This design was run with a modified .lib file in place of the original IHP SG13G2 PDK's. Gate delays, capacitances and power were changed (see the excerpt below), so these are not the results of the original IHP SG13G2. The PDK's .lef, .gds and wire RC files are unchanged.

<file path="src/rtl/ledpanel_pkg.sv">
// Shared constants for the ledpanel configuration scheduler: register map,
// reset defaults, validation lower bounds and the scheduler state encoding.
package ledpanel_pkg;

  localparam int unsigned NUM_WORDS = 5;

  localparam logic [2:0] ADDR_ROWS       = 3'd0;
  localparam logic [2:0] ADDR_COLS       = 3'd1;
  localparam logic [2:0] ADDR_BITDEPTH   = 3'd2;
  localparam logic [2:0] ADDR_LSB_BLANK  = 3'd3;
  localparam logic [2:0] ADDR_BRIGHTNESS = 3'd4;

  localparam int unsigned DEF_N_ROWS_MAX    = 64;
  localparam int unsigned DEF_N_COLS_MAX    = 256;
  localparam int unsigned DEF_BITDEPTH_MAX  = 8;
  localparam int unsigned DEF_LSB_BLANK_MAX = 200;
  localparam int unsigned DEF_BRIGHTNESS    = 1;
  localparam int unsigned DEF_CTRL_WIDTH    = 32;
  localparam int unsigned DEF_RST_CYCLES    = 4;
  localparam int unsigned DEF_FRAME_TIMEOUT = 2**20;

  localparam int unsigned N_ROWS_MIN     = 2;
  localparam int unsigned N_COLS_MIN     = 1;
  localparam int unsigned BITDEPTH_MIN   = 1;
  localparam int unsigned LSB_BLANK_MIN  = 1;
  localparam int unsigned BRIGHTNESS_MIN = 1;

  typedef enum logic [1:0] {
    S_OFF,
    S_APPLY,
    S_RUN,
    S_WAIT
  } state_t;

endpackage

</file>
<file path="src/rtl/ledpanel_cfg_check.sv">
// Combinational validator for one ledpanel configuration set.
module ledpanel_cfg_check
  import ledpanel_pkg::*;
#(
  parameter int unsigned CTRL_WIDTH    = DEF_CTRL_WIDTH,
  parameter int unsigned N_ROWS_MAX    = DEF_N_ROWS_MAX,
  parameter int unsigned N_COLS_MAX    = DEF_N_COLS_MAX,
  parameter int unsigned BITDEPTH_MAX  = DEF_BITDEPTH_MAX,
  parameter int unsigned LSB_BLANK_MAX = DEF_LSB_BLANK_MAX
) (
  input  logic [CTRL_WIDTH-1:0] n_rows,
  input  logic [CTRL_WIDTH-1:0] n_cols,
  input  logic [CTRL_WIDTH-1:0] bitdepth,
  input  logic [CTRL_WIDTH-1:0] lsb_blank,
  input  logic [CTRL_WIDTH-1:0] brightness,
  output logic                  valid
);

  logic rows_ok, cols_ok, depth_ok, blank_ok, bright_ok;

  always_comb begin
    // rows are scanned in pairs, so an odd count is never legal
    rows_ok   = !n_rows[0] &&
                (n_rows >= CTRL_WIDTH'(N_ROWS_MIN)) &&
                (n_rows <= CTRL_WIDTH'(N_ROWS_MAX));
    cols_ok   = (n_cols >= CTRL_WIDTH'(N_COLS_MIN)) &&
                (n_cols <= CTRL_WIDTH'(N_COLS_MAX));
    depth_ok  = (bitdepth >= CTRL_WIDTH'(BITDEPTH_MIN)) &&
                (bitdepth <= CTRL_WIDTH'(BITDEPTH_MAX));
    blank_ok  = (lsb_blank >= CTRL_WIDTH'(LSB_BLANK_MIN)) &&
                (lsb_blank <= CTRL_WIDTH'(LSB_BLANK_MAX));
    bright_ok = (brightness >= CTRL_WIDTH'(BRIGHTNESS_MIN)) &&
                (brightness <= lsb_blank);
    valid     = rows_ok && cols_ok && depth_ok && blank_ok && bright_ok;
  end

endmodule

</file>
<file path="src/rtl/ledpanel_cfg_sched.sv">
// Holds shadow/pending/active ledpanel config and applies a validated set only
// at a frame boundary by pulsing panel_rst with panel_en low.
module ledpanel_cfg_sched
  import ledpanel_pkg::*;
#(
  parameter int unsigned N_ROWS_MAX    = DEF_N_ROWS_MAX,
  parameter int unsigned N_COLS_MAX    = DEF_N_COLS_MAX,
  parameter int unsigned BITDEPTH_MAX  = DEF_BITDEPTH_MAX,
  parameter int unsigned LSB_BLANK_MAX = DEF_LSB_BLANK_MAX,
  parameter int unsigned CTRL_WIDTH    = DEF_CTRL_WIDTH,
  parameter int unsigned RST_CYCLES    = DEF_RST_CYCLES,
  parameter int unsigned FRAME_TIMEOUT = DEF_FRAME_TIMEOUT
) (
  input  logic                  clk,
  input  logic                  ctrl_rst_n,
  input  logic                  host_en,
  input  logic                  cfg_wr_en,
  input  logic [2:0]            cfg_wr_addr,
  input  logic [CTRL_WIDTH-1:0] cfg_wr_data,
  input  logic                  cfg_commit,
  output logic                  cfg_busy,
  output logic                  cfg_err,
  input  logic                  panel_mem_buffer,
  output logic                  panel_en,
  output logic                  panel_rst,
  output logic [CTRL_WIDTH-1:0] panel_n_rows,
  output logic [CTRL_WIDTH-1:0] panel_n_cols,
  output logic [CTRL_WIDTH-1:0] panel_bitdepth,
  output logic [CTRL_WIDTH-1:0] panel_lsb_blank,
  output logic [CTRL_WIDTH-1:0] panel_brightness,
  output logic [15:0]           frame_cnt
);

  localparam int unsigned CNT_W = $clog2(RST_CYCLES + 1);
  localparam int unsigned TO_W  = $clog2(FRAME_TIMEOUT + 1);
  localparam logic [CNT_W-1:0] CNT_LOAD = CNT_W'(RST_CYCLES);
  localparam logic [TO_W-1:0]  TO_LAST  = TO_W'(FRAME_TIMEOUT - 1);

  typedef logic [CTRL_WIDTH-1:0] word_t;

  localparam word_t DFLT [NUM_WORDS] = '{
    word_t'(N_ROWS_MAX), word_t'(N_COLS_MAX), word_t'(BITDEPTH_MAX),
    word_t'(LSB_BLANK_MAX), word_t'(DEF_BRIGHTNESS)
  };

  word_t shadow  [NUM_WORDS];
  word_t pending [NUM_WORDS];
  word_t active  [NUM_WORDS];

  state_t           state, state_nxt;
  logic [CNT_W-1:0] cnt, cnt_nxt;
  logic [TO_W-1:0]  to_cnt, to_nxt;
  logic             mb_q;
  logic             frame_edge;
  logic             cfg_valid;
  logic             commit_ok;
  logic             active_load;
  logic             active_from_shadow;
  logic             pend_load;

  ledpanel_cfg_check #(
    .CTRL_WIDTH   (CTRL_WIDTH),
    .N_ROWS_MAX   (N_ROWS_MAX),
    .N_COLS_MAX   (N_COLS_MAX),
    .BITDEPTH_MAX (BITDEPTH_MAX),
    .LSB_BLANK_MAX(LSB_BLANK_MAX)
  ) u_check (
    .n_rows    (shadow[ADDR_ROWS]),
    .n_cols    (shadow[ADDR_COLS]),
    .bitdepth  (shadow[ADDR_BITDEPTH]),
    .lsb_blank (shadow[ADDR_LSB_BLANK]),
    .brightness(shadow[ADDR_BRIGHTNESS]),
    .valid     (cfg_valid)
  );

  assign commit_ok  = cfg_commit && cfg_valid;
  assign panel_rst  = (state == S_APPLY);
  assign panel_en   = (state == S_RUN) || (state == S_WAIT);
  assign cfg_busy   = (state == S_WAIT);
  assign frame_edge = panel_en && (mb_q != panel_mem_buffer);

  assign panel_n_rows     = active[ADDR_ROWS];
  assign panel_n_cols     = active[ADDR_COLS];
  assign panel_bitdepth   = active[ADDR_BITDEPTH];
  assign panel_lsb_blank  = active[ADDR_LSB_BLANK];
  assign panel_brightness = active[ADDR_BRIGHTNESS];

  always_comb begin
    state_nxt          = state;
    cnt_nxt            = cnt;
    to_nxt             = to_cnt;
    active_load        = 1'b0;
    active_from_shadow = 1'b0;
    pend_load          = 1'b0;
    unique case (state)
      S_APPLY: begin
        // a commit while the panel is held in reset is taken as a fresh apply
        if (commit_ok) begin
          active_load        = 1'b1;
          active_from_shadow = 1'b1;
          cnt_nxt            = CNT_LOAD;
        end else if (cnt <= CNT_W'(1)) begin
          cnt_nxt   = '0;
          state_nxt = host_en ? S_RUN : S_OFF;
        end else begin
          cnt_nxt = cnt - 1'b1;
        end
      end
      S_OFF: begin
        if (commit_ok || host_en) begin
          state_nxt          = S_APPLY;
          cnt_nxt            = CNT_LOAD;
          active_load        = commit_ok;
          active_from_shadow = 1'b1;
        end
      end
      S_RUN: begin
        if (!host_en) begin
          if (commit_ok) begin
            state_nxt          = S_APPLY;
            cnt_nxt            = CNT_LOAD;
            active_load        = 1'b1;
            active_from_shadow = 1'b1;
          end else begin
            state_nxt = S_OFF;
          end
        end else if (commit_ok) begin
          pend_load = 1'b1;
          to_nxt    = '0;
          state_nxt = S_WAIT;
        end
      end
      S_WAIT: begin
        if (!host_en) begin
          state_nxt          = S_APPLY;
          cnt_nxt            = CNT_LOAD;
          active_load        = 1'b1;
          active_from_shadow = commit_ok;
        end else if (commit_ok) begin
          // the replacing commit swallows a coincident edge; timeout keeps running
          pend_load = 1'b1;
          if (to_cnt < TO_LAST) to_nxt = to_cnt + 1'b1;
        end else if (frame_edge || (to_cnt >= TO_LAST)) begin
          state_nxt   = S_APPLY;
          cnt_nxt     = CNT_LOAD;
          active_load = 1'b1;
        end else begin
          to_nxt = to_cnt + 1'b1;
        end
      end
      default: begin
        state_nxt = S_APPLY;
        cnt_nxt   = CNT_LOAD;
      end
    endcase
  end

  always_ff @(posedge clk or negedge ctrl_rst_n) begin
    if (!ctrl_rst_n) begin
      state     <= S_APPLY;
      cnt       <= CNT_LOAD;
      to_cnt    <= '0;
      mb_q      <= 1'b0;
      cfg_err   <= 1'b0;
      frame_cnt <= '0;
      for (int unsigned i = 0; i < NUM_WORDS; i++) begin
        shadow[i]  <= DFLT[i];
        pending[i] <= DFLT[i];
        active[i]  <= DFLT[i];
      end
    end else begin
      state  <= state_nxt;
      cnt    <= cnt_nxt;
      to_cnt <= to_nxt;
      mb_q   <= panel_mem_buffer;
      if (cfg_commit) cfg_err <= !cfg_valid;
      if (state == S_APPLY)  frame_cnt <= '0;
      else if (frame_edge)   frame_cnt <= frame_cnt + 16'd1;
      for (int unsigned i = 0; i < NUM_WORDS; i++) begin
        if (cfg_wr_en && (cfg_wr_addr == 3'(i))) shadow[i] <= cfg_wr_data;
        if (pend_load) pending[i] <= shadow[i];
        if (active_load) active[i] <= active_from_shadow ? shadow[i] : pending[i];
      end
    end
  end

endmodule

</file>
<file path="config.mk">
export PLATFORM = ihp-sg13g2
export DESIGN_NAME = ledpanel_cfg_sched
export DESIGN_NICKNAME = d
export VERILOG_FILES = /design/src/rtl/ledpanel_pkg.sv /design/src/rtl/ledpanel_cfg_check.sv /design/src/rtl/ledpanel_cfg_sched.sv
export SDC_FILE = /design/constraint.sdc
export NUM_CORES = 1
export LEC_CHECK = 0
export BUFFER_PORTS_ARGS = -buffer_cell sg13g2_buf_4
export CAP_MARGIN = 15
export CORE_UTILIZATION = 38
export DETAILED_ROUTE_END_ITERATION = 6
export LIB_FILES = /design/modified/sg13g2_stdcell_typ_1p20V_25C.lib
export PLACE_DENSITY = 0.6
export REMOVE_ABC_BUFFERS = 1
export SLEW_MARGIN = 20
export SYNTH_ARGS = -nofsm -noshare
export SYNTH_HDL_FRONTEND = slang
export SYNTH_SLANG_ARGS = --single-unit
</file>
<file path="constraint.sdc">
create_clock -name clk -period 6.7 [get_ports clk]
set_input_delay 0.67 -clock clk [delete_from_list [all_inputs] [get_ports clk]]
set_output_delay 0.67 -clock clk [all_outputs]
set_load 0.1 [all_outputs]
</file>
<file path="ihp-sg13g2_excerpts/config.mk">
# Excerpt of ihp-sg13g2/config.mk
# The design's config.mk overrides what is set with ?=.
export DONT_USE_CELLS += \
sg13g2_lgcp_1 \
sg13g2_sighold \
sg13g2_slgcp_1 \
sg13g2_dfrbp_2
export IO_PLACER_V ?= Metal2
export IO_PLACER_H ?= Metal3
export CORE_MARGIN ?= 17.5
export PLACE_DENSITY ?= 0.65
export MIN_ROUTING_LAYER    ?= Metal2
export MAX_ROUTING_LAYER    ?= Metal5
</file>
<file path="ihp-sg13g2_excerpts/tech.lef">
# Excerpt of ihp-sg13g2/lef/sg13g2_tech.lef
LAYER Metal2
  TYPE ROUTING ;
  DIRECTION VERTICAL ;
  PITCH 0.48 ;
  WIDTH 0.20 ;
END Metal2
LAYER Metal3
  TYPE ROUTING ;
  DIRECTION HORIZONTAL ;
  PITCH 0.42 ;
  WIDTH 0.20 ;
END Metal3
LAYER Metal4
  TYPE ROUTING ;
  DIRECTION VERTICAL ;
  PITCH 0.48 ;
  WIDTH 0.20 ;
END Metal4
LAYER Metal5
  TYPE ROUTING ;
  DIRECTION HORIZONTAL ;
  PITCH 0.42 ;
  WIDTH 0.20 ;
END Metal5
# Excerpt of ihp-sg13g2/lef/sg13g2_stdcell.lef
SITE CoreSite
  CLASS CORE ;
  SIZE 0.48 BY 3.78 ;
END CoreSite
</file>
<file path="ihp-sg13g2_excerpts/setRC.tcl">
# Excerpt of ihp-sg13g2/setRC.tcl
# kohm/um and pF/um, for estimates until the routed wires are extracted.
set_layer_rc -layer Metal2 -resistance 2.53519E-03 -capacitance 1.69121E-04
set_layer_rc -layer Metal3 -resistance 1.54329E-03 -capacitance 1.82832E-04
set_layer_rc -layer Metal4 -resistance 6.31424E-04 -capacitance 1.66454E-04
set_layer_rc -layer Metal5 -resistance 6.84051E-04 -capacitance 8.57431E-05
set_wire_rc -signal -resistance 2.07259E-03 -capacitance 1.73072E-04
set_wire_rc -clock -resistance 2.48603E-03 -capacitance 1.44812E-04
</file>
<file path="ihp-sg13g2_excerpts/modified/cells.lib">
/* Modified .lib (not the original IHP SG13G2 values) */
/* Excerpt of the modified library that the flow read. It holds, for a selection of cell families,
   the type with the most total area after synthesis of the first run. Some cells of the worst setup
   path after synthesis of the first run are included. Some of that path's arcs have their delay
   table, with only the index points near the path's slews and loads. Of an arc's conditions, only
   those that set its delay on the path are kept. The other tables are samples, cut to their first
   index points. Other cells, attributes and tables are omitted. */
/* /design/modified/sg13g2_stdcell_typ_1p20V_25C.lib (modified) */
library (sg13g2_stdcell_typ_1p20V_25C) {
  delay_model : table_lookup;
  capacitive_load_unit (1,pf);
  leakage_power_unit : "1pW";
  time_unit : "1ns";
  voltage_unit : "1V";
  nom_voltage : 1.2;
  power_lut_template (POWER_7x7ds1) {
    variable_1 : input_transition_time;
    variable_2 : total_output_net_capacitance;
  }
  lu_table_template (TIMING_DELAY_7x7ds1) {
    variable_1 : input_net_transition;
    variable_2 : total_output_net_capacitance;
  }
  power_lut_template (passive_POWER_7x1ds1) {
    variable_1 : input_transition_time;
  }
  cell (sg13g2_a21oi_1) {
    area : 9.072;
    cell_leakage_power : 65.2519;
    pin (Y) {
      direction : "output";
      function : "!((A1*A2)+B1)";
      max_capacitance : 0.3;
    }
    pin (A1) {
      direction : "input";
      capacitance : 0.00334545;
    }
    pin (A2) {
      direction : "input";
      capacitance : 0.00338493;
    }
    pin (B1) {
      direction : "input";
      capacitance : 0.0031949;
    }
  }
  cell (sg13g2_a221oi_1) {
    area : 14.5152;
    pin (Y) {
      direction : "output";
      function : "!((A1*A2)+(B1*B2)+C1)";
      max_capacitance : 0.3;
      timing () {
        related_pin : "A2";
        timing_sense : negative_unate;
        timing_type : combinational;
        when : "(A1 * B1 * !B2 * !C1)";
        cell_rise (TIMING_DELAY_7x7ds1) {
          index_1 ("0.0186, 0.0966");
          index_2 ("0.001, 0.0234, 0.039");
          values ( \
            "0.177932, 0.477418, 0.683264", \
            "0.223332, 0.524704, 0.73086" \
          );
        }
      }
    }
    pin (A1) {
      direction : "input";
      capacitance : 0.00329287;
    }
    pin (A2) {
      direction : "input";
      capacitance : 0.00333274;
    }
    pin (B1) {
      direction : "input";
      capacitance : 0.00324623;
    }
    pin (B2) {
      direction : "input";
      capacitance : 0.00335285;
    }
    pin (C1) {
      direction : "input";
      capacitance : 0.00317005;
    }
  }
  cell (sg13g2_and2_1) {
    area : 9.072;
    cell_leakage_power : 83.9421;
    pin (X) {
      direction : "output";
      function : "(A*B)";
      max_capacitance : 0.3;
      timing () {
        related_pin : "A";
        timing_sense : positive_unate;
        timing_type : combinational;
        cell_rise (TIMING_DELAY_7x7ds1) {
          index_1 ("0.0186, 0.0966");
          index_2 ("0.001, 0.0234, 0.039");
          values ( \
            "0.08022, 0.163449, 0.21633", \
            "0.11917, 0.203576, 0.256365" \
          );
        }
      }
    }
    pin (A) {
      direction : "input";
      capacitance : 0.00305107;
    }
    pin (B) {
      direction : "input";
      capacitance : 0.00304334;
    }
  }
  cell (sg13g2_buf_16) {
    area : 45.36;
    cell_leakage_power : 1371.54;
    pin (X) {
      direction : "output";
      function : "A";
      max_capacitance : 4.8;
      timing () {
        related_pin : "A";
        timing_sense : positive_unate;
        timing_type : combinational;
        cell_rise (TIMING_DELAY_7x7ds1) {
          index_1 ("0.0186, 0.0966");
          index_2 ("0.001, 0.3744, 0.624");
          values ( \
            "0.0766784, 0.178021, 0.238384", \
            "0.128246, 0.231223, 0.291459" \
          );
        }
        cell_fall (TIMING_DELAY_7x7ds1) {
          index_1 ("0.0186, 0.0966");
          index_2 ("0.001, 0.3744");
          values ( \
            "0.0864784, 0.177497", \
            "0.137215, 0.230007" \
          );
        }
      }
    }
    pin (A) {
      direction : "input";
      capacitance : 0.0209714;
    }
  }
  cell (sg13g2_dfrbpq_1) {
    area : 48.9888;
    cell_leakage_power : 382.887;
    pin (Q) {
      direction : "output";
      function : "IQ";
      max_capacitance : 0.3;
      timing () {
        related_pin : "CLK";
        timing_sense : non_unate;
        timing_type : rising_edge;
        cell_fall (TIMING_DELAY_7x7ds1) {
          index_1 ("0.0186, 0.0966, 0.174");
          index_2 ("0.001, 0.0234");
          values ( \
            "0.138857, 0.188206", \
            "0.172705, 0.222168", \
            "0.195459, 0.244896" \
          );
        }
      }
    }
    pin (CLK) {
      direction : "input";
      capacitance : 0.00252041;
      internal_power () {
        rise_power (passive_POWER_7x1ds1) {
          index_1 ("0.0186, 0.0966, 0.174");
          values ( \
            "0.0190005, 0.0183361, 0.0183815" \
          );
        }
      }
    }
    pin (D) {
      direction : "input";
      capacitance : 0.00129185;
    }
    pin (RESET_B) {
      direction : "input";
      capacitance : 0.00462886;
    }
    ff (IQ,IQN) {
      clear : "RESET_B'";
      clocked_on : "CLK";
      next_state : "D";
    }
  }
  cell (sg13g2_inv_1) {
    area : 5.4432;
    cell_leakage_power : 42.2121;
    pin (Y) {
      direction : "output";
      function : "!(A)";
      max_capacitance : 0.3;
      timing () {
        related_pin : "A";
        timing_sense : negative_unate;
        timing_type : combinational;
        cell_rise (TIMING_DELAY_7x7ds1) {
          index_1 ("0.0186, 0.0966, 0.174");
          index_2 ("0.001, 0.0234, 0.039");
          values ( \
            "0.0238551, 0.0984804, 0.148639", \
            "0.0462067, 0.14776, 0.199917", \
            "0.0573728, 0.186795, 0.245035" \
          );
        }
      }
    }
    pin (A) {
      direction : "input";
      capacitance : 0.0030395;
    }
  }
  cell (sg13g2_mux2_1) {
    area : 18.144;
    cell_leakage_power : 133.023;
    pin (X) {
      direction : "output";
      function : "(!S*A0)+(S*A1)";
      max_capacitance : 0.3;
      timing () {
        related_pin : "S";
        timing_sense : negative_unate;
        timing_type : combinational;
        when : "(A0 * !A1)";
        cell_fall (TIMING_DELAY_7x7ds1) {
          index_1 ("0.0186, 0.0966");
          index_2 ("0.001, 0.0234");
          values ( \
            "0.174645, 0.257902", \
            "0.21671, 0.299876" \
          );
        }
      }
      internal_power () {
        related_pin : "S";
        rise_power (POWER_7x7ds1) {
          index_1 ("0.0186, 0.0966");
          index_2 ("0.001, 0.0234");
          values ( \
            "0.0104383, 0.010876", \
            "0.0103332, 0.0107487" \
          );
        }
      }
    }
    pin (A0) {
      direction : "input";
      capacitance : 0.00280836;
    }
    pin (A1) {
      direction : "input";
      capacitance : 0.00291346;
    }
    pin (S) {
      direction : "input";
      capacitance : 0.00510081;
    }
  }
  cell (sg13g2_nand2b_1) {
    area : 9.072;
    cell_leakage_power : 141.48;
    pin (Y) {
      direction : "output";
      function : "!(!A_N*B)";
      max_capacitance : 0.3;
      timing () {
        related_pin : "A_N";
        timing_sense : positive_unate;
        timing_type : combinational;
        cell_rise (TIMING_DELAY_7x7ds1) {
          index_1 ("0.0186, 0.0966, 0.174");
          index_2 ("0.001, 0.0234");
          values ( \
            "0.0505272, 0.114036", \
            "0.0828779, 0.14694", \
            "0.103281, 0.167929" \
          );
        }
      }
    }
    pin (A_N) {
      direction : "input";
      capacitance : 0.00311663;
    }
    pin (B) {
      direction : "input";
      capacitance : 0.00420526;
    }
  }
  cell (sg13g2_nor2b_1) {
    area : 9.072;
    cell_leakage_power : 80.76;
    pin (Y) {
      direction : "output";
      function : "!(A+!B_N)";
      max_capacitance : 0.3;
      internal_power () {
        related_pin : "B_N";
        rise_power (POWER_7x7ds1) {
          index_1 ("0.0186, 0.0966");
          index_2 ("0.001, 0.0234");
          values ( \
            "0.00519535, 0.00539451", \
            "0.00507672, 0.00533164" \
          );
        }
      }
    }
    pin (A) {
      direction : "input";
      capacitance : 0.00409287;
    }
    pin (B_N) {
      direction : "input";
      capacitance : 0.0031723;
    }
  }
  cell (sg13g2_nor4_1) {
    area : 10.8864;
    pin (Y) {
      direction : "output";
      function : "!(A+B+C+D)";
      max_capacitance : 0.3;
      timing () {
        related_pin : "A";
        timing_sense : negative_unate;
        timing_type : combinational;
        cell_fall (TIMING_DELAY_7x7ds1) {
          index_1 ("0.174, 0.3294, 0.6408");
          index_2 ("0.001, 0.0234");
          values ( \
            "0.118621, 0.235857", \
            "0.160104, 0.316238", \
            "0.216682, 0.434161" \
          );
        }
      }
    }
    pin (A) {
      direction : "input";
      capacitance : 0.00418145;
    }
    pin (B) {
      direction : "input";
      capacitance : 0.0042042;
    }
    pin (C) {
      direction : "input";
      capacitance : 0.00416126;
    }
    pin (D) {
      direction : "input";
      capacitance : 0.00396563;
    }
  }
  cell (sg13g2_o21ai_1) {
    area : 9.072;
    cell_leakage_power : 75.984;
    pin (Y) {
      direction : "output";
      function : "!((A1+A2)*B1)";
      max_capacitance : 0.3;
      timing () {
        related_pin : "A1";
        timing_sense : negative_unate;
        timing_type : combinational;
        cell_fall (TIMING_DELAY_7x7ds1) {
          index_1 ("0.0186, 0.0966");
          index_2 ("0.001, 0.0234, 0.039");
          values ( \
            "0.047733, 0.145626, 0.212279", \
            "0.0754086, 0.181852, 0.248987" \
          );
        }
      }
    }
    pin (A1) {
      direction : "input";
      capacitance : 0.00364127;
    }
    pin (A2) {
      direction : "input";
      capacitance : 0.00360785;
    }
    pin (B1) {
      direction : "input";
      capacitance : 0.0034664;
    }
  }
  cell (sg13g2_or2_1) {
    area : 9.072;
    cell_leakage_power : 88.4691;
    pin (X) {
      direction : "output";
      function : "(A+B)";
      max_capacitance : 0.3;
      timing () {
        related_pin : "A";
        timing_sense : positive_unate;
        timing_type : combinational;
        cell_rise (TIMING_DELAY_7x7ds1) {
          index_1 ("0.0186, 0.0966, 0.174");
          index_2 ("0.001, 0.0234, 0.039");
          values ( \
            "0.0563667, 0.122341, 0.165774", \
            "0.0935304, 0.160028, 0.203514", \
            "0.117497, 0.184864, 0.228309" \
          );
        }
      }
    }
    pin (A) {
      direction : "input";
      capacitance : 0.00224656;
    }
    pin (B) {
      direction : "input";
      capacitance : 0.00209038;
    }
  }
  cell (sg13g2_xor2_1) {
    area : 14.5152;
    cell_leakage_power : 192.21;
    pin (X) {
      direction : "output";
      function : "(A^B)";
      max_capacitance : 0.3;
      timing () {
        related_pin : "A";
        timing_sense : non_unate;
        timing_type : combinational;
        cell_rise (TIMING_DELAY_7x7ds1) {
          index_1 ("0.0186, 0.0966, 0.174");
          index_2 ("0.001, 0.0234, 0.039");
          values ( \
            "0.0640116, 0.207827, 0.306326", \
            "0.0952002, 0.243906, 0.342725", \
            "0.114287, 0.274277, 0.373923" \
          );
        }
      }
    }
    pin (A) {
      direction : "input";
      capacitance : 0.00792847;
    }
    pin (B) {
      direction : "input";
      capacitance : 0.00708714;
    }
  }
}
</file>
Results with the modified .lib:
# [The excerpt's cells in the synthesized netlist of the first run]
[synth_cell_usage] cell_type="dfrbpq_1" count=524 total_area_um2=25670.1
[synth_cell_usage] cell_type="mux2_1" count=370 total_area_um2=6713.3
[synth_cell_usage] cell_type="nor2b_1" count=268 total_area_um2=2431.3
[synth_cell_usage] cell_type="buf_16" count=20 total_area_um2=907.2
[synth_cell_usage] cell_type="o21ai_1" count=80 total_area_um2=725.8
[synth_cell_usage] cell_type="nor4_1" count=51 total_area_um2=555.2
[synth_cell_usage] cell_type="nand2b_1" count=38 total_area_um2=344.7
[synth_cell_usage] cell_type="xor2_1" count=19 total_area_um2=275.8
[synth_cell_usage] cell_type="a21oi_1" count=27 total_area_um2=244.9
[synth_cell_usage] cell_type="inv_1" count=34 total_area_um2=185.1
[synth_cell_usage] cell_type="and2_1" count=12 total_area_um2=108.9
[synth_cell_usage] cell_type="a221oi_1" count=7 total_area_um2=101.6
[synth_cell_usage] cell_type="or2_1" count=11 total_area_um2=99.8
[synth_cell_usage] cell_type="types not in the excerpt (25)" count=336 total_area_um2=3717.6
[synth_cell_usage] cell_type="total" count=1797 total_area_um2=42081.3

# [Cell delays on the worst setup path before layout of the first run]
# Ideal clock, no wire load.
[synth_path_start] path_type="register to register" launch_clock_arrival_ns=0.0000
[synth_path_arcs] cell_type="dfrbpq_1" arc="CLK to Q" edges="rise to fall" input_transition_ns=0.0000 fanout=1 load_pF=0.0206 cell_delay_ns=0.1740 out_arrival_ns=0.1740
[synth_path_arcs] cell_type="buf_16" arc="A to X" edges="fall to fall" input_transition_ns=0.0637 fanout=6 load_pF=0.0204 cell_delay_ns=0.1206 out_arrival_ns=0.2946
[synth_path_arcs] cell_type="nor2b_2" arc="B_N to Y" edges="fall to fall" input_transition_ns=0.0293 fanout=3 load_pF=0.0132 cell_delay_ns=0.1266 out_arrival_ns=0.4212
[synth_path_arcs] cell_type="a21o_1" arc="A2 to X" edges="fall to fall" input_transition_ns=0.0533 fanout=1 load_pF=0.0033 cell_delay_ns=0.1818 out_arrival_ns=0.6030
[synth_path_arcs] cell_type="a221oi_1" arc="A1 to Y" edges="fall to rise" input_transition_ns=0.0431 fanout=1 load_pF=0.0041 cell_delay_ns=0.2158 out_arrival_ns=0.8187
[synth_path_arcs] cell_type="nor4_1" arc="A to Y" edges="rise to fall" input_transition_ns=0.1838 fanout=1 load_pF=0.0030 cell_delay_ns=0.1319 out_arrival_ns=0.9507
[synth_path_arcs] cell_type="a21o_2" arc="B1 to X" edges="fall to fall" input_transition_ns=0.0853 fanout=2 load_pF=0.0064 cell_delay_ns=0.2311 out_arrival_ns=1.1817
[synth_path_arcs] cell_type="a221oi_1" arc="A2 to Y" edges="fall to rise" input_transition_ns=0.0544 fanout=1 load_pF=0.0048 cell_delay_ns=0.2490 out_arrival_ns=1.4308
[synth_path_arcs] cell_type="buf_4" arc="A to X" edges="rise to rise" input_transition_ns=0.1942 fanout=6 load_pF=0.0218 cell_delay_ns=0.2271 out_arrival_ns=1.6579
[synth_path_arcs] cell_type="o21ai_1" arc="A1 to Y" edges="rise to fall" input_transition_ns=0.0638 fanout=1 load_pF=0.0044 cell_delay_ns=0.0792 out_arrival_ns=1.7371
[synth_path_arcs] cell_type="buf_4" arc="A to X" edges="fall to fall" input_transition_ns=0.0527 fanout=4 load_pF=0.0148 cell_delay_ns=0.1211 out_arrival_ns=1.8582
[synth_path_arcs] cell_type="mux2_2" arc="S to X" edges="fall to rise" input_transition_ns=0.0377 fanout=1 load_pF=0.0107 cell_delay_ns=0.1919 out_arrival_ns=2.0500
[synth_path_arcs] cell_type="buf_8" arc="A to X" edges="rise to rise" input_transition_ns=0.0569 fanout=2 load_pF=0.0426 cell_delay_ns=0.1245 out_arrival_ns=2.1745
[synth_path_arcs] cell_type="buf_16" arc="A to X" edges="rise to rise" input_transition_ns=0.0494 fanout=8 load_pF=0.1706 cell_delay_ns=0.1434 out_arrival_ns=2.3178
[synth_path_arcs] cell_type="buf_16" arc="A to X" edges="rise to rise" input_transition_ns=0.0777 fanout=10 load_pF=0.0515 cell_delay_ns=0.1296 out_arrival_ns=2.4474
[synth_path_arcs] cell_type="mux2_1" arc="S to X" edges="rise to fall" input_transition_ns=0.0401 fanout=1 load_pF=0.0013 cell_delay_ns=0.1874 out_arrival_ns=2.6348
[synth_path_end] arrival_ns=2.6348 required_ns=6.5838 path_slack_ns=3.9490

Results with the modified .lib:
==> flow_summary.yaml, run 1 <==
run_status:
  run_status: "finished, violations left"
  violations_in_the_final_reports: "max-fanout violations"
placed_design:
  dpl.hpwl_mm: 58.2
  routabilityCongestion: 0.549
  detailedPlace.worstSlack_ns: 2.38
  postPlaceCellArea_um2: 44100
  io_buffer_count: 220
floorplan:
  placementRows: 87
  design.portCount: 221
  nWellTaps: 0
  initial_core_util: 0.385
  coreArea_um2: 109000
  die_height_um: 368
  dieArea_um2: 135000
  die_w_um: 368
critical_path:
  path_delay_family: "compound AO/OA/AOI/OAI gates"
  worstPathCellList: "nor2b_2, a21o_1, a221oi_1, nor4_1, a21o_2, a221oi_1, o21ai_1, nor2_2, buf_1, buf_1, buf_1, buf_1, nor2b_1"
  cp.arrival_ns: 4.74
  critical-path-top-cell-by-count: "buf_1"
  setup.worst_path.class: "reg2reg"
  critPathRequiredTime_ns: 7.09
  number_of_buffer_and_inverter_stages_on_the_critical_path: 4
  worst_path_largest_cell_delay_ns: 0.62
  worstPathMaxFanout: 8
  cpMaxStageDelayCell: "a221oi_1"
  critical_path.endpoint_type: "register"
  worst_setup_path_start_kind: "register"
logic_synthesis:
  synth_largest_area_cell: "dfrbpq_1"
  post_synthesis_area_per_instance_um2: 23.4
  synth_commonest_cells: "524 x dfrbpq_1, 370 x mux2_1, 268 x nor2b_1"
  mappedNetlistArea_um2: 42100
  synth.top_cells.by_area: "dfrbpq_1 61%, mux2_1 16%, nor2b_1 5.8%, buf_16 2.2%, o21ai_1 1.7%"
  ys_dominant_reg_cell: "dfrbpq_1"
  yosysMostFrequentCell: "dfrbpq_1"
  synth_seq_area_share: 0.610
  synthesis.instances: 1797
  synth-seq-cells: 524
  yosysWarnings: 1
  synth_top_cell_area_share: 0.610
  synth_cell_types: 38
clocking:
  tritoncts: "built"
  post_cts_hold_buffer_count: 0
  cts.clk_slew.worst_paths_ns: 0.04
  cts_setup_buffers: 0
  clk_path_buf_depth: 3
  clock_sinks: 524
  post_cts_resize_count: 0
  htree_levels: 4
  worst_skew_pair.late_latency_ns: 0.52
  cts_made_buffers: 83
  cts_root_buffer: "buf_16"
pwr:
  p_total_mw: 12.5
  clock_power_share: 0.249
  power_switching_share: 0.154
  comb_power_share: 0.099
  ir_worst_vdd_mv: 4.63
  sequentialPowerShare: 0.651
  power_switching_mw: 1.93
  power.static_leakage_nw: 2370
  internal-power_mw: 10.6
  power_density_nw_per_um2: 257
routing:
  drc: 0
  drt_pre_antenna_iters: 5
  vias: 14000
  ant_nets: 0
  final_routed_wire_length_divided_by_cell_count_um: 35.0
  routed_wirelength_mm: 75.6
  drt_iter0_markers: 516
  viasPerCell: 6.46
sta:
  holdWs_ns: 0.268
  drv_slew: 0
  timing.final.setup_violations: 0
  timing_worst_slew_pin_value_ns: 0.689
  worst_slack_ns: 2.36
  final.period_utilization: 0.648
  report.final.hold_viol_count: 0
  worst_slew_margin_rel: 0.725
  setup_repair_after_global_routing_missed_its_margin: "false"
  final.min_clock_period_ns: 4.34
  achievable-frequency_mhz: 230
  fanout_violations: 1
  tns_ns: 0
  clock_skew_ns: 0.0170
layout:
  num-nets-final: 2190
  layout.cell_area.non_filler_um2: 48600
  antenna_cells: 0
  layout-drive-gt1-share: 0.155
  area_growth_syn_to_layout_pct: 15.4
hold_path:
  hold_path_class: "in2reg"
grt:
  grt_remaining_overflow: 0
  number_of_antenna_violations_at_the_first_check_in_global_routing: 0
  grt.total_usage: 0.0728
  grt_max_degree: 17
  global_route_wire_length_before_repair_mm: 115
  vias_in_the_first_global_route: 15300
run:
  drv.max_cap_violation_count: 0
cell usage in the layout, fill, tap and decap left out, types with 34 or more instances in the layout:
master / count
nor2b_1: 268
nor2_1: 52
mux2_1: 370
dfrbpq_1: 524
nor4_1: 51
inv_1: 34
nand2_1: 41
nand2b_1: 38
buf_16: 97
buf_1: 191
o21ai_1: 80
buf_4: 220
routing by layer:
metal	up-vias	GRT usage	wire length, um
Metal5	-	0	0
Metal4	0	0.000744	829
Metal3	127	0.129	37300
Metal2	6573	0.164	37500
Metal1	7276	-	-
flip-flops by register name (all words and copies together) (netlist names), 2 cells and up:
signal            count
frame_cnt            16
panel_n_rows         32
panel_lsb_blank      32
pending             160
to_cnt               21
panel_bitdepth       32
panel_n_cols         32
state                 2
shadow              160
cnt                   3
panel_brightness     32
power groups by stage:
| stage | logic, mW | clock network, mW | registers [mW] |
|---|---|---|---|
| final | 1.24 | 3.11 | 8.13 |
| after global routing | 1.33 | 3.25 | 8.16 |
| after CTS | 1.25 | 3.14 | 8.13 |
| after detailed placement | 1.25 | 0 | 8.21 |
| after global placement | 1.24 | 0 | 8.20 |
| after floorplan | 0.922 | 0 | 8.32 |
area by class of cell:
cell class	count	area, um^2
fillers	6038	60700
multi-input cells	1093	13700
inverters	34	185
flip-flops and latches	524	25700
clock buffers	98	4420
repair buffers	413	4600
worst reg2reg max path: stages, from the launching register on:
cell	delay, ns
dfrbpq_1	0.21
nor2b_2	0.17
a21o_1	0.21
a221oi_1	0.27
nor4_1	0.16
a21o_2	0.28
a221oi_1	0.62
o21ai_1	0.43
nor2_2	0.42
buf_1	0.37
buf_1	0.34
buf_1	0.30
buf_1	0.33
nor2b_1	0.11
through the flow:
step,std cells,util
after global routing,2162,0.445
final,2162,0.445
after detailed placement,2064,0.404
after floorplan,1651,-
after global placement,2064,0.404
after CTS,2162,0.445
logic make-up after synthesis:
family          after synthesis  synth area share
mux                         374             0.161
simple gates                563             0.125
buf+inv                     180            0.0645
compound gates              125            0.0288
flops                       524             0.610
xor+xnor                     31            0.0107
path summary, 6_finish.rpt:
path	start	end	depth (start not counted)	slack [ns]
worst min-delay path	panel_mem_buffer	mb_q	1	0.27
max in group asynchronous	ctrl_rst_n	frame_cnt[1]	7	4.27
worst max register to register	shadow[2]	pending[19]	13	2.36
min in group asynchronous	ctrl_rst_n	pending[71]	2	0.70
worst max-delay path	shadow[2]	pending[19]	13	2.36
worst min register to register	pending[140]	pending[140]	1	0.28
No activity file was read; power rests on OpenSTA's default activity.
==> inputs of run 2 (changes only) <==
- PLACE_DENSITY: 0.6 -> 0.62
- clock period: 6.7 -> 3.95 ns (I/O delays scaled with it)
Results with the modified .lib:
==> run 2 against run 1 <==
  * The run still ends with max-fanout violations unresolved
  * Wire length up 0.58%
  * Register-to-register slack worse by 1.9 ns
  * Worst setup slack worse by 1.9 ns
  * First-iteration DRC count up 17%
  * Count of clock-buffer cells in the layout unchanged
  * Sequential power up 70%
  * Hold slack worse by 0.17 ns
  * Highest routed layer unchanged
==> flow_summary.yaml, run 2 (synthesized netlist as in run 1, its figures left out) <==
run_status:
  run_status: "finished, violations left"
  violations_in_the_final_reports: "max-fanout violations"
sta:
  setup_repair_after_global_routing_missed_its_margin: "false"
  achievable-frequency_mhz: 288
  final.period_utilization: 0.879
  final.min_clock_period_ns: 3.47
  tns_ns: 0
  fanout_violations: 1
  worst_slew_margin_rel: 0.712
  report.final.hold_viol_count: 0
  worst_slack_ns: 0.478
  drv_slew: 0
  clock_skew_ns: 0.0137
  timing.final.setup_violations: 0
  timing_worst_slew_pin_value_ns: 0.722
  holdWs_ns: 0.0992
layout:
  final_common_cell: "dfrbpq_1"
  reg.largest.list: "pending: 160 flops, shadow: 160 flops"
  area_growth_syn_to_layout_pct: 16.5
  layout.cell_area.non_filler_um2: 49000
  antenna_cells: 0
  mostFrequentLayoutCells: "524 x dfrbpq_1, 370 x mux2_1, 268 x nor2b_1, 226 x buf_4, 193 x buf_1"
  utilization: 0.449
  layout-drive-gt1-share: 0.165
  finalNonFillerCells: 2191
  num-nets-final: 2219
critical_path:
  worst_setup_path_start_kind: "register"
  critical-path-top-cell-by-count: "a221oi_1"
  number_of_buffer_and_inverter_stages_on_the_critical_path: 3
  critPathRequiredTime_ns: 4.35
  path_delay_family: "compound AO/OA/AOI/OAI gates"
  setup.worst_path.class: "reg2reg"
  worstPathCellList: "xnor2_1, nor4_2, a221oi_1, nor4_1, a21o_2, a221oi_1, o21ai_1, mux2_2, buf_8, buf_2, buf_1, mux2_1"
  cpMaxStageDelayCell: "mux2_2"
  critical_path.endpoint_type: "register"
  cp.arrival_ns: 3.88
  worst_path_largest_cell_delay_ns: 0.39
  worstPathMaxFanout: 8
placed_design:
  dpl.hpwl_mm: 58.6
  postPlaceCellArea_um2: 44600
  io_buffer_count: 220
  dp.cells: 2092
  detailedPlace.worstSlack_ns: 0.415
  routabilityCongestion: 0.534
floorplan:
  die_height_um: 368
  dieArea_um2: 135000
  placementRows: 87
  design.portCount: 221
  initial_core_util: 0.385
  die_w_um: 368
  coreArea_um2: 109000
  nWellTaps: 0
clocking:
  worst_skew_pair.late_latency_ns: 0.52
  clk_path_buf_depth: 3
  post_cts_hold_buffer_count: 1
  cts_setup_buffers: 0
  cts_made_buffers: 83
  post_cts_resize_count: 0
  cts_root_buffer: "buf_16"
  htree_levels: 4
  clock_sinks: 524
  cts.clk_slew.worst_paths_ns: 0.03
  tritoncts: "built"
hold_path:
  hold_path_class: "in2reg"
pwr:
  p_total_mw: 21.2
  power.static_leakage_nw: 2360
  power_density_nw_per_um2: 433
  ir_worst_vdd_mv: 4.33
routing:
  final_routed_wire_length_divided_by_cell_count_um: 34.7
  drt_iter0_markers: 604
  viasPerCell: 6.41
  vias: 14000
  drt_pre_antenna_iters: 5
  routed_wirelength_mm: 76.1
  drc: 0
  ant_nets: 0
grt:
  vias_in_the_first_global_route: 15300
  global_route_wire_length_before_repair_mm: 116
  grt_remaining_overflow: 0
  grt.total_usage: 0.0734
  number_of_antenna_violations_at_the_first_check_in_global_routing: 0
  grt_max_degree: 17
run:
  drv.max_cap_violation_count: 0
-- run 2: layer usage --
metal	global-route usage	routed length [um]	vias to the layer above
Metal2	0.165	37500	6521
Metal1	-	-	7342
Metal3	0.131	37400	181
Metal5	0	0	-
Metal4	0.000496	1130	0
-- run 2: layout make-up --
cell class / count / area, um^2
Fill cell: 6043 / 60200
Sequential cell: 524 / 25700
Multi-Input combinational cell: 1093 / 13700
Timing Repair Buffer: 442 / 5030
Clock buffer: 98 / 4420
Inverter: 34 / 185
-- run 2: power breakdown --
part,internal [mW],switching (mW)
Combinational,0.980,1.17
Sequential,13.4,0.363
Clock,3.53,1.74
-- run 2: worst paths after layout --
| check | startpoint | end | slack [ns] | depth (start not counted) |
|---|---|---|---|---|
| min in group asynchronous | ctrl_rst_n | panel_brightness[18] | 0.18 | 1 |
| hold / removal | cfg_wr_data[3] | shadow[35] | 0.1 | 2 |
| hold reg to reg | to_cnt[20] | to_cnt[20] | 0.28 | 1 |
| setup / recovery | shadow[35] | panel_n_cols[13] | 0.48 | 12 |
| setup reg to reg | shadow[35] | panel_n_cols[13] | 0.48 | 12 |
| max in group asynchronous | ctrl_rst_n | mb_q | 2.37 | 5 |
==> inputs of run 3 (changes only) <==
- GPL_TIMING_DRIVEN: default -> 0
Results with the modified .lib:
==> run 3 against run 2 <==
  * The run still ends with max-fanout violations unresolved
  * Largest cell class unchanged
  * First-iteration DRC count is 14% higher
  * Final cell count is 1.0% higher
  * Sequential power hardly changed
  * Combinational power is 3% higher
  * Hold slack better by 0.011 ns
  * Sequential cell count stayed put
  * Utilization is 0.19 points higher
  * Die area stayed put
  * Global-route usage is 0.59 points higher
  * Total power is 0.40% higher
  * Clock power is 0.8% higher
  * Via count is 2.7% higher
==> flow_summary.yaml, run 3 (synthesized netlist as in run 1, its figures left out) <==
placed_design:
  routabilityCongestion: 0.537
  detailedPlace.worstSlack_ns: -0.919
  io_buffer_count: 220
  dpl.hpwl_mm: 62.0
critical_path:
  critical_path.endpoint_type: "register"
  worst_setup_path_start_kind: "register"
  cp.arrival_ns: 4.18
  worstPathCellList: "nor4_1, nand3_1, nor4_1, nand4_1, nor3_1, o21ai_1, o21ai_1, buf_2, buf_1, buf_1, buf_1, buf_1, nor2b_1, mux2_1"
  path_depth_of_the_worst_reg2reg_path: 14
  critical-path-top-cell-by-count: "buf_1"
  register_to_register_path_setup_slack_ns: 0.22
  cpMaxStageDelayCell: "nor4_1"
  worstPathMaxFanout: 8
  setup.worst_path.class: "reg2reg"
  worst_path_largest_cell_delay_ns: 0.48
  critPathRequiredTime_ns: 4.41
layout:
  antenna_cells: 0
  area_growth_syn_to_layout_pct: 17.0
  reg.largest.list: "pending: 160 flops, shadow: 160 flops"
  area_occupied_by_multi_input_gates_um2: 13700
  final_common_cell: "dfrbpq_1"
  layout-drive-gt1-share: 0.166
  mostFrequentLayoutCells: "524 x dfrbpq_1, 370 x mux2_1, 267 x nor2b_1, 223 x buf_4, 193 x buf_1"
  nFillCells: 6045
  ff_latch_area_um2: 25700
  num-nets-final: 2242
hold_path:
  min_path_cells: 3
  hold_path_class: "in2reg"
grt:
  grt_remaining_overflow: 0
  grt.total_usage: 0.0793
  number_of_antenna_violations_at_the_first_check_in_global_routing: 0
  grt_max_degree: 17
  global_route_wire_length_before_repair_mm: 123
  vias_in_the_first_global_route: 15600
floorplan:
  nWellTaps: 0
  die_w_um: 368
  placementRows: 87
  design.portCount: 221
  die_height_um: 368
  initial_core_util: 0.385
  coreArea_um2: 109000
  dieArea_um2: 135000
routing:
  routed_wirelength_mm: 82.9
  final_routed_wire_length_divided_by_cell_count_um: 37.4
  drt_iter0_markers: 687
  drc: 0
  vias: 14400
  ant_nets: 0
  drt_pre_antenna_iters: 4
  viasPerCell: 6.51
clocking:
  clk_path_buf_depth: 3
  cts.clk_slew.worst_paths_ns: 0.04
  clock_sinks: 524
  worst_skew_pair.late_latency_ns: 0.57
  htree_levels: 4
  cts_root_buffer: "buf_16"
  cts_made_buffers: 83
  tritoncts: "built"
run:
  drv.max_cap_violation_count: 0
sta:
  drv_slew: 0
  setup_repair_after_global_routing_missed_its_margin: "false"
  final.period_utilization: 0.943
  clock_skew_ns: 0.0933
  holdWs_ns: 0.111
  worst_slack_ns: 0.224
  timing_worst_slew_pin_value_ns: 0.708
  final.min_clock_period_ns: 3.73
  report.final.hold_viol_count: 0
  achievable-frequency_mhz: 268
  worst_slew_margin_rel: 0.718
  fanout_violations: 1
  timing.final.setup_violations: 0
pwr:
  power.static_leakage_nw: 2350
  ir_worst_vdd_mv: 4.30
  p_total_mw: 21.3
  power_density_nw_per_um2: 433
run_status:
  violations_in_the_final_reports: "max-fanout violations"
  run_status: "finished, violations left"
run 3: changes by cell type in the layout (fill, tap and decap cells not counted), moves of 3 or more:
cell	change
buf_2	+15
buf_4	-3
buf_8	-7
dlygate4sd3_1	+19
run 3: timing repair:
item | in CTS | in global routing
hold buffers | 1 | 19
gates cloned | 0 | 0
setup endpoints to repair | 279 | 73
pin swaps | 3 | 0
hold endpoints to repair | 1 | 53
setup buffers | 4 | 1
resized for setup | 26 | 9
run 3: layout make-up:
| type | instances | share of cell area |
|---|---|---|
| timing repair buffer | 465 | 0.106 |
| multi-input combinational | 1093 | 0.279 |
| sequential | 524 | 0.522 |
| clock buffer | 98 | 0.0899 |
| inverter | 34 | 0.00376 |
run 3: critical path, delay by kind of cell, from the launching register on:
family / cells / cell delay (ns)
DFF: 1 / 0.17
AOI/OAI and AO/OA: 2 / 0.20
buffers and inverters: 5 / 1.53
and+or+nand+nor: 6 / 1.62
muxes: 1 / 0.17
run 3: worst paths after layout:
| check | start | endpoint |
|---|---|---|
| worst max-delay path | shadow[120] | panel_lsb_blank[15] |
| worst min-delay path | cfg_wr_data[31] | shadow[63] |
| worst max register to register | shadow[120] | panel_lsb_blank[15] |
| worst min register to register | pending[15] | pending[15] |
| max in group asynchronous | ctrl_rst_n | shadow[23] |
| min in group asynchronous | ctrl_rst_n | pending[80] |
run 3: where the power goes:
group / total (mW) / internal (mW) / switching [mW]
Clock: 5.31 / 3.53 / 1.77
Combinational: 2.21 / 0.971 / 1.24
Sequential: 13.8 / 13.4 / 0.356
run 3: stage by stage:
step	cell area [um^2]	cells	utilization	TNS (ns)
final	49200	2214	0.451	0
after detailed placement	44300	2092	0.406	-119.05
after CTS	48900	2194	0.447	0
after floorplan	39600	1651	-	-774.12
after global routing	49200	2214	0.451	0
after global placement	42700	1871	0.391	-2138.82
run 3: layer usage:
layer	GRT usage	wire length, um
Metal2	0.186	42600
Metal3	0.135	39300
Metal4	0.000806	1020
Metal5	0	0
